--- src/rtl/cache_fill_fsm_pkg.sv ---
// Shared definitions for the cache block fill controller.
//   state_t     : fill controller state encoding (IDLE=0, FILL=1)
//   BLOCK_WORDS : 16-bit words per cache block
//   WORD_OFF_W  : width of the word offset within a block
//   CNT_W       : width of the request/receive counters (range 0..BLOCK_WORDS)
package cache_fill_fsm_pkg;

  typedef enum logic {
    IDLE = 1'b0,
    FILL = 1'b1
  } state_t;

  localparam int unsigned BLOCK_WORDS = 8;
  localparam int unsigned WORD_OFF_W  = 3;
  localparam int unsigned CNT_W       = 4;

endpackage

--- src/rtl/cache_fill_fsm_counter.sv ---
// Saturating up-counter used to track issued requests and received words.
//   clk, rst : clock, asynchronous active-high reset
//   clr      : synchronous clear to zero (wins over inc)
//   inc      : increment enable; the count holds once it reaches MAX_VAL
//   cnt      : current count
module fill_counter #(
  parameter logic [cache_fill_fsm_pkg::CNT_W-1:0] MAX_VAL = 4'd8
) (
  input  logic                                  clk,
  input  logic                                  rst,
  input  logic                                  clr,
  input  logic                                  inc,
  output logic [cache_fill_fsm_pkg::CNT_W-1:0]  cnt
);

  logic [cache_fill_fsm_pkg::CNT_W-1:0] cnt_q, cnt_d;

  always_comb begin
    cnt_d = cnt_q;
    if (clr) begin
      cnt_d = '0;
    end else if (inc && (cnt_q < MAX_VAL)) begin
      cnt_d = cnt_q + 1'b1;
    end
  end

  always_ff @(posedge clk or posedge rst) begin
    if (rst) begin
      cnt_q <= '0;
    end else begin
      cnt_q <= cnt_d;
    end
  end

  assign cnt = cnt_q;

endmodule

--- src/rtl/cache_fill_fsm.sv ---
// Cache miss block-fill controller. On a miss it requests every word of the
// missing block from pipelined main memory, writes each returned word into
// the data array, and pulses the tag write alongside the last word.
//   clk, rst          : clock, asynchronous active-high reset
//   miss_detected     : lookup missed; held by the requester until fsm_busy falls
//   miss_address      : byte address of the missed access
//   memory_data       : word returned by memory (routed to the data array externally)
//   memory_data_valid : memory_data is valid this cycle
//   fsm_busy          : fill in progress (registered state only)
//   memory_read_en    : read request at memory_address this cycle
//   memory_address    : word-aligned request address
//   write_data_array  : write memory_data at data_word_idx this cycle
//   data_word_idx     : word offset of the current data write
//   write_tag_array   : one-cycle tag/valid write for the filled block
module cache_fill_fsm #(
  parameter int unsigned BLOCK_WORDS = 8,
  parameter int unsigned ADDR_W      = 16
) (
  input  logic                                       clk,
  input  logic                                       rst,
  input  logic                                       miss_detected,
  input  logic [ADDR_W-1:0]                          miss_address,
  input  logic [15:0]                                memory_data,
  input  logic                                       memory_data_valid,
  output logic                                       fsm_busy,
  output logic                                       memory_read_en,
  output logic [ADDR_W-1:0]                          memory_address,
  output logic                                       write_data_array,
  output logic [cache_fill_fsm_pkg::WORD_OFF_W-1:0]  data_word_idx,
  output logic                                       write_tag_array
);

  import cache_fill_fsm_pkg::*;

  // Byte offset within a block: word offset plus the byte-in-word bit.
  localparam int unsigned           OFF_W    = WORD_OFF_W + 1;
  localparam int unsigned           BASE_W   = ADDR_W - OFF_W;
  localparam logic [CNT_W-1:0]      CNT_MAX  = CNT_W'(BLOCK_WORDS);
  localparam logic [CNT_W-1:0]      CNT_LAST = CNT_W'(BLOCK_WORDS - 1);

  state_t              state_q, state_d;
  logic [BASE_W-1:0]   base_q, base_d;
  logic [CNT_W-1:0]    req_cnt, recv_cnt;
  logic                cnt_clr, req_inc, recv_inc;

  // Data passes straight to the data array; the low address bits select
  // within the block and are irrelevant to the fill.
  logic unused_inputs;
  assign unused_inputs = ^{memory_data, miss_address[OFF_W-1:0]};

  fill_counter #(.MAX_VAL(CNT_MAX)) u_req_cnt (
    .clk (clk),
    .rst (rst),
    .clr (cnt_clr),
    .inc (req_inc),
    .cnt (req_cnt)
  );

  fill_counter #(.MAX_VAL(CNT_MAX)) u_recv_cnt (
    .clk (clk),
    .rst (rst),
    .clr (cnt_clr),
    .inc (recv_inc),
    .cnt (recv_cnt)
  );

  always_comb begin
    state_d          = state_q;
    base_d           = base_q;
    cnt_clr          = 1'b0;
    req_inc          = 1'b0;
    recv_inc         = 1'b0;
    fsm_busy         = 1'b0;
    memory_read_en   = 1'b0;
    memory_address   = '0;
    write_data_array = 1'b0;
    data_word_idx    = '0;
    write_tag_array  = 1'b0;

    case (state_q)
      IDLE: begin
        if (miss_detected) begin
          state_d = FILL;
          base_d  = miss_address[ADDR_W-1:OFF_W];
          cnt_clr = 1'b1;
        end
      end

      FILL: begin
        fsm_busy = 1'b1;
        if (req_cnt < CNT_MAX) begin
          memory_read_en = 1'b1;
          memory_address = {base_q, req_cnt[WORD_OFF_W-1:0], 1'b0};
          req_inc        = 1'b1;
        end
        // Returns are in request order, so the receive count is the word index.
        if (memory_data_valid && (recv_cnt < CNT_MAX)) begin
          write_data_array = 1'b1;
          data_word_idx    = recv_cnt[WORD_OFF_W-1:0];
          recv_inc         = 1'b1;
          if (recv_cnt == CNT_LAST) begin
            write_tag_array = 1'b1;
            state_d         = IDLE;
          end
        end
      end

      default: state_d = IDLE;
    endcase
  end

  always_ff @(posedge clk or posedge rst) begin
    if (rst) begin
      state_q <= IDLE;
      base_q  <= '0;
    end else begin
      state_q <= state_d;
      base_q  <= base_d;
    end
  end

endmodule

--- config.mk ---
export PLATFORM = asap7
export DESIGN_NAME = cache_fill_fsm
export DESIGN_NICKNAME = d
export VERILOG_FILES = /design/src/rtl/cache_fill_fsm_pkg.sv /design/src/rtl/cache_fill_fsm_counter.sv /design/src/rtl/cache_fill_fsm.sv
export SDC_FILE = /design/constraint.sdc
export NUM_CORES = 1
export LEC_CHECK = 0
export BUFFER_PORTS_ARGS = -buffer_cell BUFx2_ASAP7_75t_R
export CAP_MARGIN = 20
export CORE_MARGIN = 1
export CORE_UTILIZATION = 51
export CORNER = TC
export CTS_CLUSTER_DIAMETER = 50
export DETAILED_ROUTE_END_ITERATION = 8
export GPL_ROUTABILITY_DRIVEN = 0
export GPL_TIMING_DRIVEN = 1
export PLACE_DENSITY = 0.86
export SYNTH_ARGS = -nofsm -noshare
export SYNTH_HDL_FRONTEND = slang
export SYNTH_SLANG_ARGS = --single-unit
--- constraint.sdc ---
# times in ps, capacitances in fF
create_clock -name clk -period 590 [get_ports clk]
set_clock_uncertainty 5 [all_clocks]
set_input_delay 118 -clock clk [delete_from_list [all_inputs] [get_ports clk]]
set_output_delay 118 -clock clk [all_outputs]
set_load 5 [all_outputs]
==> reports/results.tsv, run 1 <==
stage	metric	value	unit
clock_tree	numCtsBuffers	3	
yosys	yosysUniqueCellTypes	28	
place	post_dp_cell_area	20.2	um^2
global_route	grt_max_degree	29	
setup_path	worstSetupPathType	flip-flop to output port	
final_layout	layout-drive-gt1-share	0.394	
final_layout	fin_area	20.5	um^2
yosys	syn_inst	110	
yosys	netlist.area_leader.share	0.493	
detailed_routing	drt-initial-drc-count	28	
clock_tree	cts_buffer_depth	2	
global_route	grt_pass1_wl	481	um
clock_tree	cts_sinks	21	
clock_tree	cts_resized	0	
clock_tree	root_buffer	BUFx2	
floorplan	start_util	0.537	
detailed_routing	ant_nets	0	
global_route	grt.m2_usage	0.127	
power_and_ir_drop	switching_share	0.434	
final_layout	n_antenna_cell	0	
floorplan	core	30.0	um^2
place	dp.cells	201	
floorplan	io_pins	59	
setup_path	cp.arrival	288	ps
detailed_routing	drcViolationCount	0	
setup_path	r2r_slack	320	ps
global_route	first_global_vias	1121	
sta	finalSetupTns	0	ps
global_route	grt_overflow	0	
sta	period_share	0.697	
final_layout	final_util	0.682	
final_layout	area_delta_synth_final	26.9	%
sta	rsz0062_at_grt	no	
setup_path	crit_required	467	ps
yosys	netlist_top_cells_area	DFFASRHQNx1, NOR2x1, OA21x2	
sta	finalHoldViolations	0	
setup_path	critPathMaxFanout	14	
yosys	ys_ff_latch	21	
power_and_ir_drop	net-switching-power	95.9	uW
detailed_routing	dr.pass1.iters	2	
setup_path	critPathLaunchType	flip-flop	
clock_tree	cts_setup_buffers	0	
global_route	gr-usage-m4	0.0311	
setup_path	cp-end-kind	output port	
sta	worst_hold_slack	64.9	ps
setup_path	r2r_start	state_q$_DFF_PP0_	
clock_tree	cts_hold_buf	0	
floorplan	rows	20	
hold_path	min_from	u_recv_cnt.cnt[3]$_DFFE_PP0P_	
clock_tree	clk_latency	47	ps
power_and_ir_drop	internal_power	125	uW
place	numPortBuffers	37	
run_status	status	finished clean	
place	dpl.hpwl	228	um
setup_path	r2r-end	u_recv_cnt.cnt[0]$_DFFE_PP0P_	
yosys	synth_top_cell_by_area	DFFASRHQNx1	
yosys	synthFlopType	DFFASRHQNx1	
yosys	ys_warn_count	1	
yosys	ys_seq_area_frac	0.493	
yosys	syn_avg_cell_area	0.147	um^2
hold_path	whs_endpoint	u_recv_cnt.cnt[3]$_DFFE_PP0P_	
power_and_ir_drop	p_per_area	10800	mW/mm^2
power_and_ir_drop	pwr-share-comb	0.498	
power_and_ir_drop	seq_power_share	0.414	
sta	setup_viol_count_final	0	
detailed_routing	avgRoutedWirePerCell	1.43	um
floorplan	die_w	7.63	um
power_and_ir_drop	vdd_drop_max	5.65	mV
clock_tree	cts_tree	done	
detailed_routing	vias	1161	
floorplan	fp.dieArea	58.1	um^2
sta	fmax	2430	MHz
final_layout	fin_cells	205	
run	drv_cap	0	
clock_tree	clk_pin_slew_worst_paths	35	ps
sta	final-max-slew-violation-count	0	
detailed_routing	routed_via_density	5.66	
global_route	gr-usage-all-layers	0.0636	
global_route	top_usage_layer	M2	
yosys	syn_area	16.1	um^2
sta	period_needed	411	ps
power_and_ir_drop	p_leak	14.4	nW
setup_path	r2r_cells	3	
power_and_ir_drop	pwr-share-clk	0.088	
global_route	grt_util_m3	0.124	
clock_tree	htree_levels	1	
final_layout	fin_nets	202	
sta	tightest_slew	181	ps
detailed_routing	wirelength	293	um
hold_path	min_path_type	flip-flop to flip-flop	
yosys	async_reset_ff_frac	1.00	
floorplan	chipHeight	7.63	um
hold_path	min_path_cells	1	
sta	slew_headroom	0.436	
==> synthesized netlist by cell type (2+ instances only) <==
master,n
AND2x2,2
AND3x1,2
AND4x1,2
AND5x1,2
AO21x1,3
AOI21x1,2
BUFx3,2
BUFx6f,3
DFFASRHQNx1,21
INVx1,9
NAND2x1,13
NAND2x2,2
NOR2x1,17
OA21x2,13
OR3x1,3
OR4x1,2
==> state kept, by name, summed over array words and instances (netlist names) <==
signal,flops
base_q,12
u_recv_cnt.cnt,4
u_req_cnt.cnt,4
state_q,1
==> worst max-delay path, stage by stage (launching register included) <==
cell	delay (ps)
DFFASRHQNx1	101
INVx4	29
NAND2x2	52
NOR2x1	22
BUFx2	32
==> layout make-up <==
type / count / area (um^2)
tap: 40 / 1.17
clock buffer: 4 / 0.292
multi-input combinational: 70 / 6.87
sequential: 21 / 7.96
tie: 22 / 0.962
timing repair buffer: 37 / 2.70
fill: 164 / 9.55
inverter: 11 / 0.539
==> cells in the final DEF (no fill, tap or decap), drive strengths merged, types with 2 or more instances in the layout <==
| cell | instances |
|---|---|
| OR4 | 2 |
| AO21 | 4 |
| AOI21 | 2 |
| TIEHI | 21 |
| INV | 11 |
| NAND2 | 15 |
| AND2 | 2 |
| OR3 | 3 |
| DFFASRHQN | 21 |
| OA21 | 13 |
| AND4 | 2 |
| AND3 | 3 |
| BUF | 41 |
| NOR2 | 17 |
| AND5 | 2 |
==> metrics by stage <==
stage          total power [mW]  setup WS (ps)
4_1_cts                   0.222            179
5_1_grt                   0.228            168
2_1_floorplan             0.183            274
3_5_place_dp              0.204            236
3_3_place_gp              0.201            237
6_report                  0.221            179
==> kinds of logic after synthesis <==
family,share of synthesized area
flops,0.493
buf+inv,0.0759
simple gates,0.270
compound gates,0.155
other cells,0.00542
==> metal layers <==
layer | part of all wire | wire (um)
M2 | 0.34 | 101
M3 | 0.49 | 144
M4 | 0.099 | 29
M5 | 0.061 | 18
M6 | 0 | 0
M7 | 0 | 0
==> power groups by stage <==
stage | Sequential [mW] | Combinational (mW) | Clock, mW
5_1_grt | 0.0931 | 0.115 | 0.0208
6_report | 0.0915 | 0.110 | 0.0194
4_1_cts | 0.0917 | 0.111 | 0.0196
2_1_floorplan | 0.0877 | 0.0953 | 0
3_3_place_gp | 0.0924 | 0.109 | 0
3_5_place_dp | 0.0933 | 0.110 | 0
==> worst max path at each step <==
| stage | start | to | slack (ps) | depth (start not counted) |
|---|---|---|---|---|
| finish | state_q$_DFF_PP0_ | memory_address[8] | 179 | 4 |
| global route | state_q$_DFF_PP0_ | memory_address[8] | 168 | 4 |
| CTS | state_q$_DFF_PP0_ | memory_address[8] | 179 | 4 |
| detailed placement | memory_data_valid | data_word_idx[1] | 236 | 5 |
| global placement | memory_data_valid | write_tag_array | 237 | 5 |
| floorplan | memory_data_valid | write_tag_array | 274 | 3 |
(Power assumes the default switching activity.)
==> run 2: changes to the inputs <==
Settings changed: CORE_UTILIZATION 51 to 47, PLACE_DENSITY 0.86 to 0.8.
Clock period 590 ps to 410 ps, I/O delays scaled along.
==> run 2 against run 1 <==
Net effect:
- global-route usage rose by 0.21 points
- critical path depth did not move
- final area rose by 0.28%
- worst setup slack got worse by 140 ps
- first-iteration DRC count fell by 82%
- routed wire length rose by 3.1%
- cell count rose by 0.98%
- combinational power rose by 45%
==> reports/results.tsv, run 2 (synthesis gave the netlist of run 1 again) <==
stage	metric	value	unit	change
run_status	status	finished clean		
clock_tree	numCtsBuffers	3		unchanged
setup_path	critPathMaxFanout	14		unchanged
power_and_ir_drop	pwr-share-clk	0.087		about the same
floorplan	io_pins	59		unchanged
power_and_ir_drop	switching_share	0.435		+0.00131
detailed_routing	routed_via_density	5.59		-1.3%
setup_path	r2r-end	u_req_cnt.cnt[0]$_DFFE_PP0P_		
hold_path	min_from	miss_address[4]		
detailed_routing	wirelength	302	um	+3.1%
power_and_ir_drop	p_per_area	15500	mW/mm^2	+44%
final_layout	layout_commonest_cell	BUFx2		
power_and_ir_drop	vdd_drop_max	8.86	mV	+57%
sta	tightest_slew	178	ps	-2.38 ps
sta	slew_headroom	0.443		+0.00744
final_layout	final_cell_mix	BUFx2, DFFASRHQNx1, TIEHIx1		
final_layout	area_delta_synth_final	27.3	%	
clock_tree	cts_tree	done		
setup_path	critPathLaunch	state_q$_DFF_PP0_		
sta	final-max-slew-violation-count	0		unchanged
clock_tree	cts_setup_buffers	0		unchanged
setup_path	crit_required	323	ps	-144 ps
clock_tree	clk_latency	47	ps	about the same
power_and_ir_drop	pwr-share-comb	0.499		about the same
final_layout	layout-drive-gt1-share	0.394		unchanged
detailed_routing	ant_nets	0		unchanged
place	numPortBuffers	37		unchanged
setup_path	max_stage_delay	101	ps	about the same
floorplan	fp.dieArea	61.8	um^2	+6.3%
setup_path	r2r_cells	3		unchanged
final_layout	fin_nets	202		unchanged
sta	setup_slack	38.1	ps	-141 ps
detailed_routing	drt-initial-drc-count	5		-82%
global_route	gr-usage-all-layers	0.0657		+0.00208
setup_path	crit_buf_inv	2		unchanged
sta	period_needed	372	ps	
floorplan	rows	21		+5.0%
clock_tree	root_buffer	BUFx2		
detailed_routing	dr.pass1.iters	2		unchanged
sta	worst_hold_slack	45.3	ps	-19.5 ps
global_route	first_global_vias	1214		+8.3%
setup_path	crit_chain	INVx4 -> NAND2x2 -> NOR2x1 -> BUFx2		
clock_tree	htree_levels	1		unchanged
clock_tree	cts_buffer_depth	2		unchanged
hold_path	whs_endpoint	base_q[0]$_DFFE_PP0P_		
final_layout	largest_reg_flops	12		unchanged
detailed_routing	drcViolationCount	0		unchanged
sta	fmax	2690	MHz	
setup_path	cp-end-kind	output port		
setup_path	r2r_start	state_q$_DFF_PP0_		
power_and_ir_drop	p_leak	14.4	nW	unchanged
floorplan	chipHeight	7.86	um	+3.1%
sta	finalHoldViolations	0		unchanged
power_and_ir_drop	internal_power	180	uW	+44%
detailed_routing	avgRoutedWirePerCell	1.46	um	+2.1%
detailed_routing	vias	1157		-0.34%
floorplan	start_util	0.488		-0.0493
place	dpl.hpwl	235	um	+3.2%
clock_tree	cts_sinks	21		unchanged
floorplan	die_w	7.86	um	+3.1%
sta	rsz0062_at_grt	no		
setup_path	r2r_slack	140	ps	-180 ps
setup_path	worstSetupPathType	flip-flop to output port		
clock_tree	cts_resized	0		unchanged
setup_path	cp_top_family	flip-flops		
sta	period_share	0.907		
final_layout	n_antenna_cell	0		unchanged
sta	finalSetupTns	0	ps	unchanged
global_route	grt_pass1_wl	507	um	+5.4%
power_and_ir_drop	total_power	319	uW	+44%
run	drv_cap	0		unchanged
final_layout	top_register	base_q		
hold_path	min_path_cells	2		+1
setup_path	cp_slowest_cell	DFFASRHQNx1		
power_and_ir_drop	seq_power_share	0.415		about the same
setup_path	critPathLaunchType	flip-flop		
global_route	grt_max_degree	29		unchanged
place	post-place-ws	94.3	ps	-141 ps
sta	setup_viol_count_final	0		unchanged
clock_tree	clk_pin_slew_worst_paths	35	ps	about the same
power_and_ir_drop	net-switching-power	139	uW	+45%
hold_path	min_path_type	input pin to flip-flop		
setup_path	cp.arrival	285	ps	-3 ps
global_route	grt_overflow	0		unchanged
clock_tree	cts_hold_buf	0		unchanged
floorplan	core	33.1	um^2	+10%
==> run 2: cell counts in the layout (fill, tap and decap cells not counted) <==
Identical to the previous run, type by type.
==> run 2: power by group through the flow <==
stage | clock network (mW) | registers [mW] | logic [mW]
2_1_floorplan | 0 | 0.126 | 0.137
3_3_place_gp | 0 | 0.133 | 0.157
3_5_place_dp | 0 | 0.134 | 0.159
4_1_cts | 0.0281 | 0.132 | 0.160
5_1_grt | 0.0295 | 0.134 | 0.166
6_report | 0.0277 | 0.132 | 0.159
==> run 2: worst max-delay path by stage <==
stage	depth (start not counted)	slack, ps	endpoint
2_1_floorplan	3	148	write_tag_array
3_3_place_gp	4	96	memory_address[10]
3_5_place_dp	4	94	memory_address[10]
4_1_cts	4	36	memory_address[10]
5_1_grt	4	25	memory_address[12]
6_report	4	38	memory_address[10]
==> run 2: routing by layer <==
layer | routed length [um] | part of all wire | up-vias | track usage
M2 | 101 | 0.33 | 613 | 0.125
M3 | 149 | 0.49 | 79 | 0.138
M6 | 0 | 0 | 0 | 0
M1 | - | - | 445 | -
M7 | 0 | 0 | - | 0
M4 | 35 | 0.12 | 20 | 0.0292
M5 | 16 | 0.053 | 0 | 0.0303
==> run 2: layout make-up <==
| class | instances | area, um^2 |
|---|---|---|
| clock buffers | 4 | 0.292 |
| fillers | 196 | 12.5 |
| inverters | 11 | 0.539 |
| multi-input cells | 70 | 6.87 |
| flip-flops and latches | 21 | 7.96 |
| well taps | 42 | 1.22 |
| tie cells | 22 | 0.962 |
| repair buffers | 37 | 2.70 |
==> run 2: per-stage QoR <==
| stage | utilization | instances | area (um^2) |
|---|---|---|---|
| 6_report | 0.621 | 207 | 20.5 |
| 3_5_place_dp | 0.612 | 203 | 20.3 |
| 5_1_grt | 0.621 | 207 | 20.5 |
| 4_1_cts | 0.621 | 207 | 20.5 |
| 3_3_place_gp | 0.612 | 203 | 20.3 |
| 2_1_floorplan | - | 130 | 17.0 |
==> run 3: changes to the inputs <==
Settings changed: ABC_AREA set to 1, CORE_UTILIZATION 47 to 48.
==> run 3 against run 2 <==
Net effect:
- sequential power rose by 11%
- final area increased by 4.3%
- sequential share of layout area fell by 1.6 points
- largest power group unchanged
- sequential cell count did not move
- critical path depth unchanged
- combinational power increased by 36%
- total power rose by 23%
- hold slack improved by 0.39 ps
- area after synthesis rose by 7.9%
- die area up 4.2%
- critical endpoint is now memory_address[6]
- first-iteration DRC count grew to 6.4 times the previous value
==> reports/results.tsv, run 3 <==
stage	metric	value	unit	change
setup_path	r2r_cells	4		+1
clock_tree	clk_latency	46	ps	about the same
setup_path	r2r_start	state_q$_DFF_PP0_		
final_layout	layout-drive-gt1-share	0.418		+0.0242
yosys	synth.most_common_cell	NOR2x1		
yosys	netlist.area_leader.share	0.457		-0.0363
global_route	grt_overflow	0		unchanged
power_and_ir_drop	p_per_area	18200	mW/mm^2	+18%
floorplan	die_w	8.02	um	+2.1%
run_status	status	finished clean		
sta	tightest_slew	175	ps	-3.69 ps
run	drv_cap	0		unchanged
hold_path	min_path_type	input pin to flip-flop		
clock_tree	htree_levels	1		unchanged
sta	slew_headroom	0.455		+0.0115
global_route	grt_max_degree	30		+3.4%
floorplan	fp.dieArea	64.4	um^2	+4.2%
hold_path	whs_endpoint	base_q[8]$_DFFE_PP0P_		
detailed_routing	drt-initial-drc-count	32		+27
floorplan	io_pins	59		unchanged
clock_tree	cts_tree	done		
sta	setup_slack	30.2	ps	-7.88 ps
setup_path	worstSetupPathType	flip-flop to output port		
setup_path	critPathMaxFanout	17		+3
floorplan	rows	22		+4.8%
yosys	synth_top_cell_by_area	DFFASRHQNx1		
final_layout	final_util	0.602		-0.0197
detailed_routing	vias	1117		-3.5%
final_layout	top_register	base_q		
final_layout	fin_cells	209		+0.97%
yosys	yosysUniqueCellTypes	19		-32%
yosys	ys_seq_area_frac	0.457		-0.0363
setup_path	r2r-end	u_req_cnt.cnt[0]$_DFFE_PP0P_		
detailed_routing	routed_via_density	5.34		-4.4%
clock_tree	cts_sinks	21		unchanged
global_route	gr-usage-all-layers	0.0577		-0.00795
yosys	syn_avg_cell_area	0.158	um^2	+7.9%
final_layout	final_cell_mix	BUFx2, NOR2x1, DFFASRHQNx1, TIEHIx1, NAND2x1		
setup_path	critPathLaunchType	flip-flop		
setup_path	cp.arrival	293	ps	+8 ps
yosys	syn_inst	110		unchanged
hold_path	min_path_cells	2		unchanged
final_layout	fin_area	21.4	um^2	+4.3%
final_layout	fillCellCount	188		-4.1%
clock_tree	cts_resized	0		unchanged
floorplan	core	35.6	um^2	+7.7%
sta	rsz0062_at_grt	no		
sta	final-max-slew-violation-count	0		unchanged
power_and_ir_drop	total_power	391	uW	+23%
floorplan	chipHeight	8.02	um	+2.1%
yosys	netlist_top_cells_area	DFFASRHQNx1, NOR2x1, OA21x2		
global_route	first_global_vias	1134		-6.6%
place	post-place-ws	89.6	ps	-4.79 ps
yosys	synth_common_cells	NOR2x1, DFFASRHQNx1, NAND2x1		
yosys	ys_ff_latch	21		unchanged
floorplan	start_util	0.489		+0.00126
global_route	grt_pass1_wl	486	um	-4.1%
sta	worst_hold_slack	45.7	ps	+0.390 ps
sta	period_share	0.926		+0.0192
yosys	synthFlopType	DFFASRHQNx1		
power_and_ir_drop	p_leak	13.8	nW	-4.0%
sta	finalHoldViolations	0		unchanged
setup_path	crit_required	323	ps	about the same
place	dp.cells	205		+0.99%
final_layout	fin_nets	202		unchanged
sta	fmax	2630	MHz	-2.1%
yosys	async_reset_ff_frac	1.00		unchanged
detailed_routing	wirelength	280	um	-7.3%
yosys	ys_warn_count	1		unchanged
setup_path	cp-end-kind	output port		
clock_tree	root_buffer	BUFx2		
detailed_routing	dr.pass1.iters	2		unchanged
clock_tree	cts_setup_buffers	0		unchanged
clock_tree	cts_hold_buf	0		unchanged
sta	period_needed	380	ps	+7.88 ps
detailed_routing	drcViolationCount	0		unchanged
final_layout	largest_reg_flops	12		unchanged
clock_tree	clk_pin_slew_worst_paths	35	ps	about the same
final_layout	layout_commonest_cell	BUFx2		
sta	setup_viol_count_final	0		unchanged
place	numPortBuffers	37		unchanged
final_layout	n_antenna_cell	0		unchanged
power_and_ir_drop	vdd_drop_max	4.45	mV	-50%
setup_path	r2r_slack	97	ps	-43 ps
sta	finalSetupTns	0	ps	unchanged
detailed_routing	ant_nets	0		unchanged
place	post_dp_cell_area	21.1	um^2	+4.3%
yosys	syn_area	17.4	um^2	+7.9%
final_layout	area_delta_synth_final	22.9	%	
clock_tree	cts_buffer_depth	2		unchanged
hold_path	min_from	miss_address[12]		
place	dpl.hpwl	222	um	-5.6%
clock_tree	numCtsBuffers	3		unchanged
detailed_routing	avgRoutedWirePerCell	1.34	um	-8.2%
run 3: cell count changes in the layout (fill, tap and decap cells not counted), sizes merged, moves of 3 or more:
| cell | delta |
|---|---|
| AND3 | -3 |
| AO21 | -4 |
| INV | -4 |
| NAND2 | +3 |
| NOR2 | +15 |
| OR3 | -3 |
run 3: worst max-delay path: stages (launching register included):
cell         delay, ps
DFFASRHQNx1        108
INVx6               22
NAND2x2             51
NOR2x1              24
BUFx2               33
run 3: cell families after synthesis:
kind of cell / synth area share
and+or+nand+nor: 0.310
AOI/OAI and AO/OA: 0.141
DFF: 0.457
buffers and inverters: 0.0879
other: 0.00502
run 3: where the power goes:
part | internal [mW] | switching (mW) | leakage [nW] | total, mW
Sequential | 0.110 | 0.0364 | 3.99 | 0.146
Combinational | 0.0849 | 0.132 | 9.55 | 0.217
Clock | 0.00998 | 0.0177 | 0.273 | 0.0277
Total | 0.204 | 0.186 | 13.8 | 0.391
run 3: worst max path at each step:
stage                                  from  depth (start not counted)  slack, ps            endpoint
final                     state_q$_DFF_PP0_                          4         30   memory_address[6]
after global routing      state_q$_DFF_PP0_                          4         21   memory_address[8]
after CTS                 state_q$_DFF_PP0_                          4         31   memory_address[1]
after detailed placement  state_q$_DFF_PP0_                          4         90   memory_address[1]
after global placement    state_q$_DFF_PP0_                          4         92   memory_address[6]
after floorplan           state_q$_DFF_PP0_                          5        139  memory_address[10]
run 3: routing by layer:
metal	wire (um)	global-route usage	up-vias
M6	0	0	0
M5	12	0.0271	0
M3	132	0.105	58
M2	101	0.124	614
M4	32	0.0296	18
M7	0	0	-
M1	-	-	427
run 3: area by class of cell:
class	count	area, um^2	area share
clock buffer	4	0.292	0.0136
inverter	7	0.379	0.0177
multi-input combinational	74	7.84	0.366
sequential	21	7.96	0.372
tap	44	1.28	0.0599
tie	22	0.962	0.0449
timing repair buffer	37	2.70	0.126
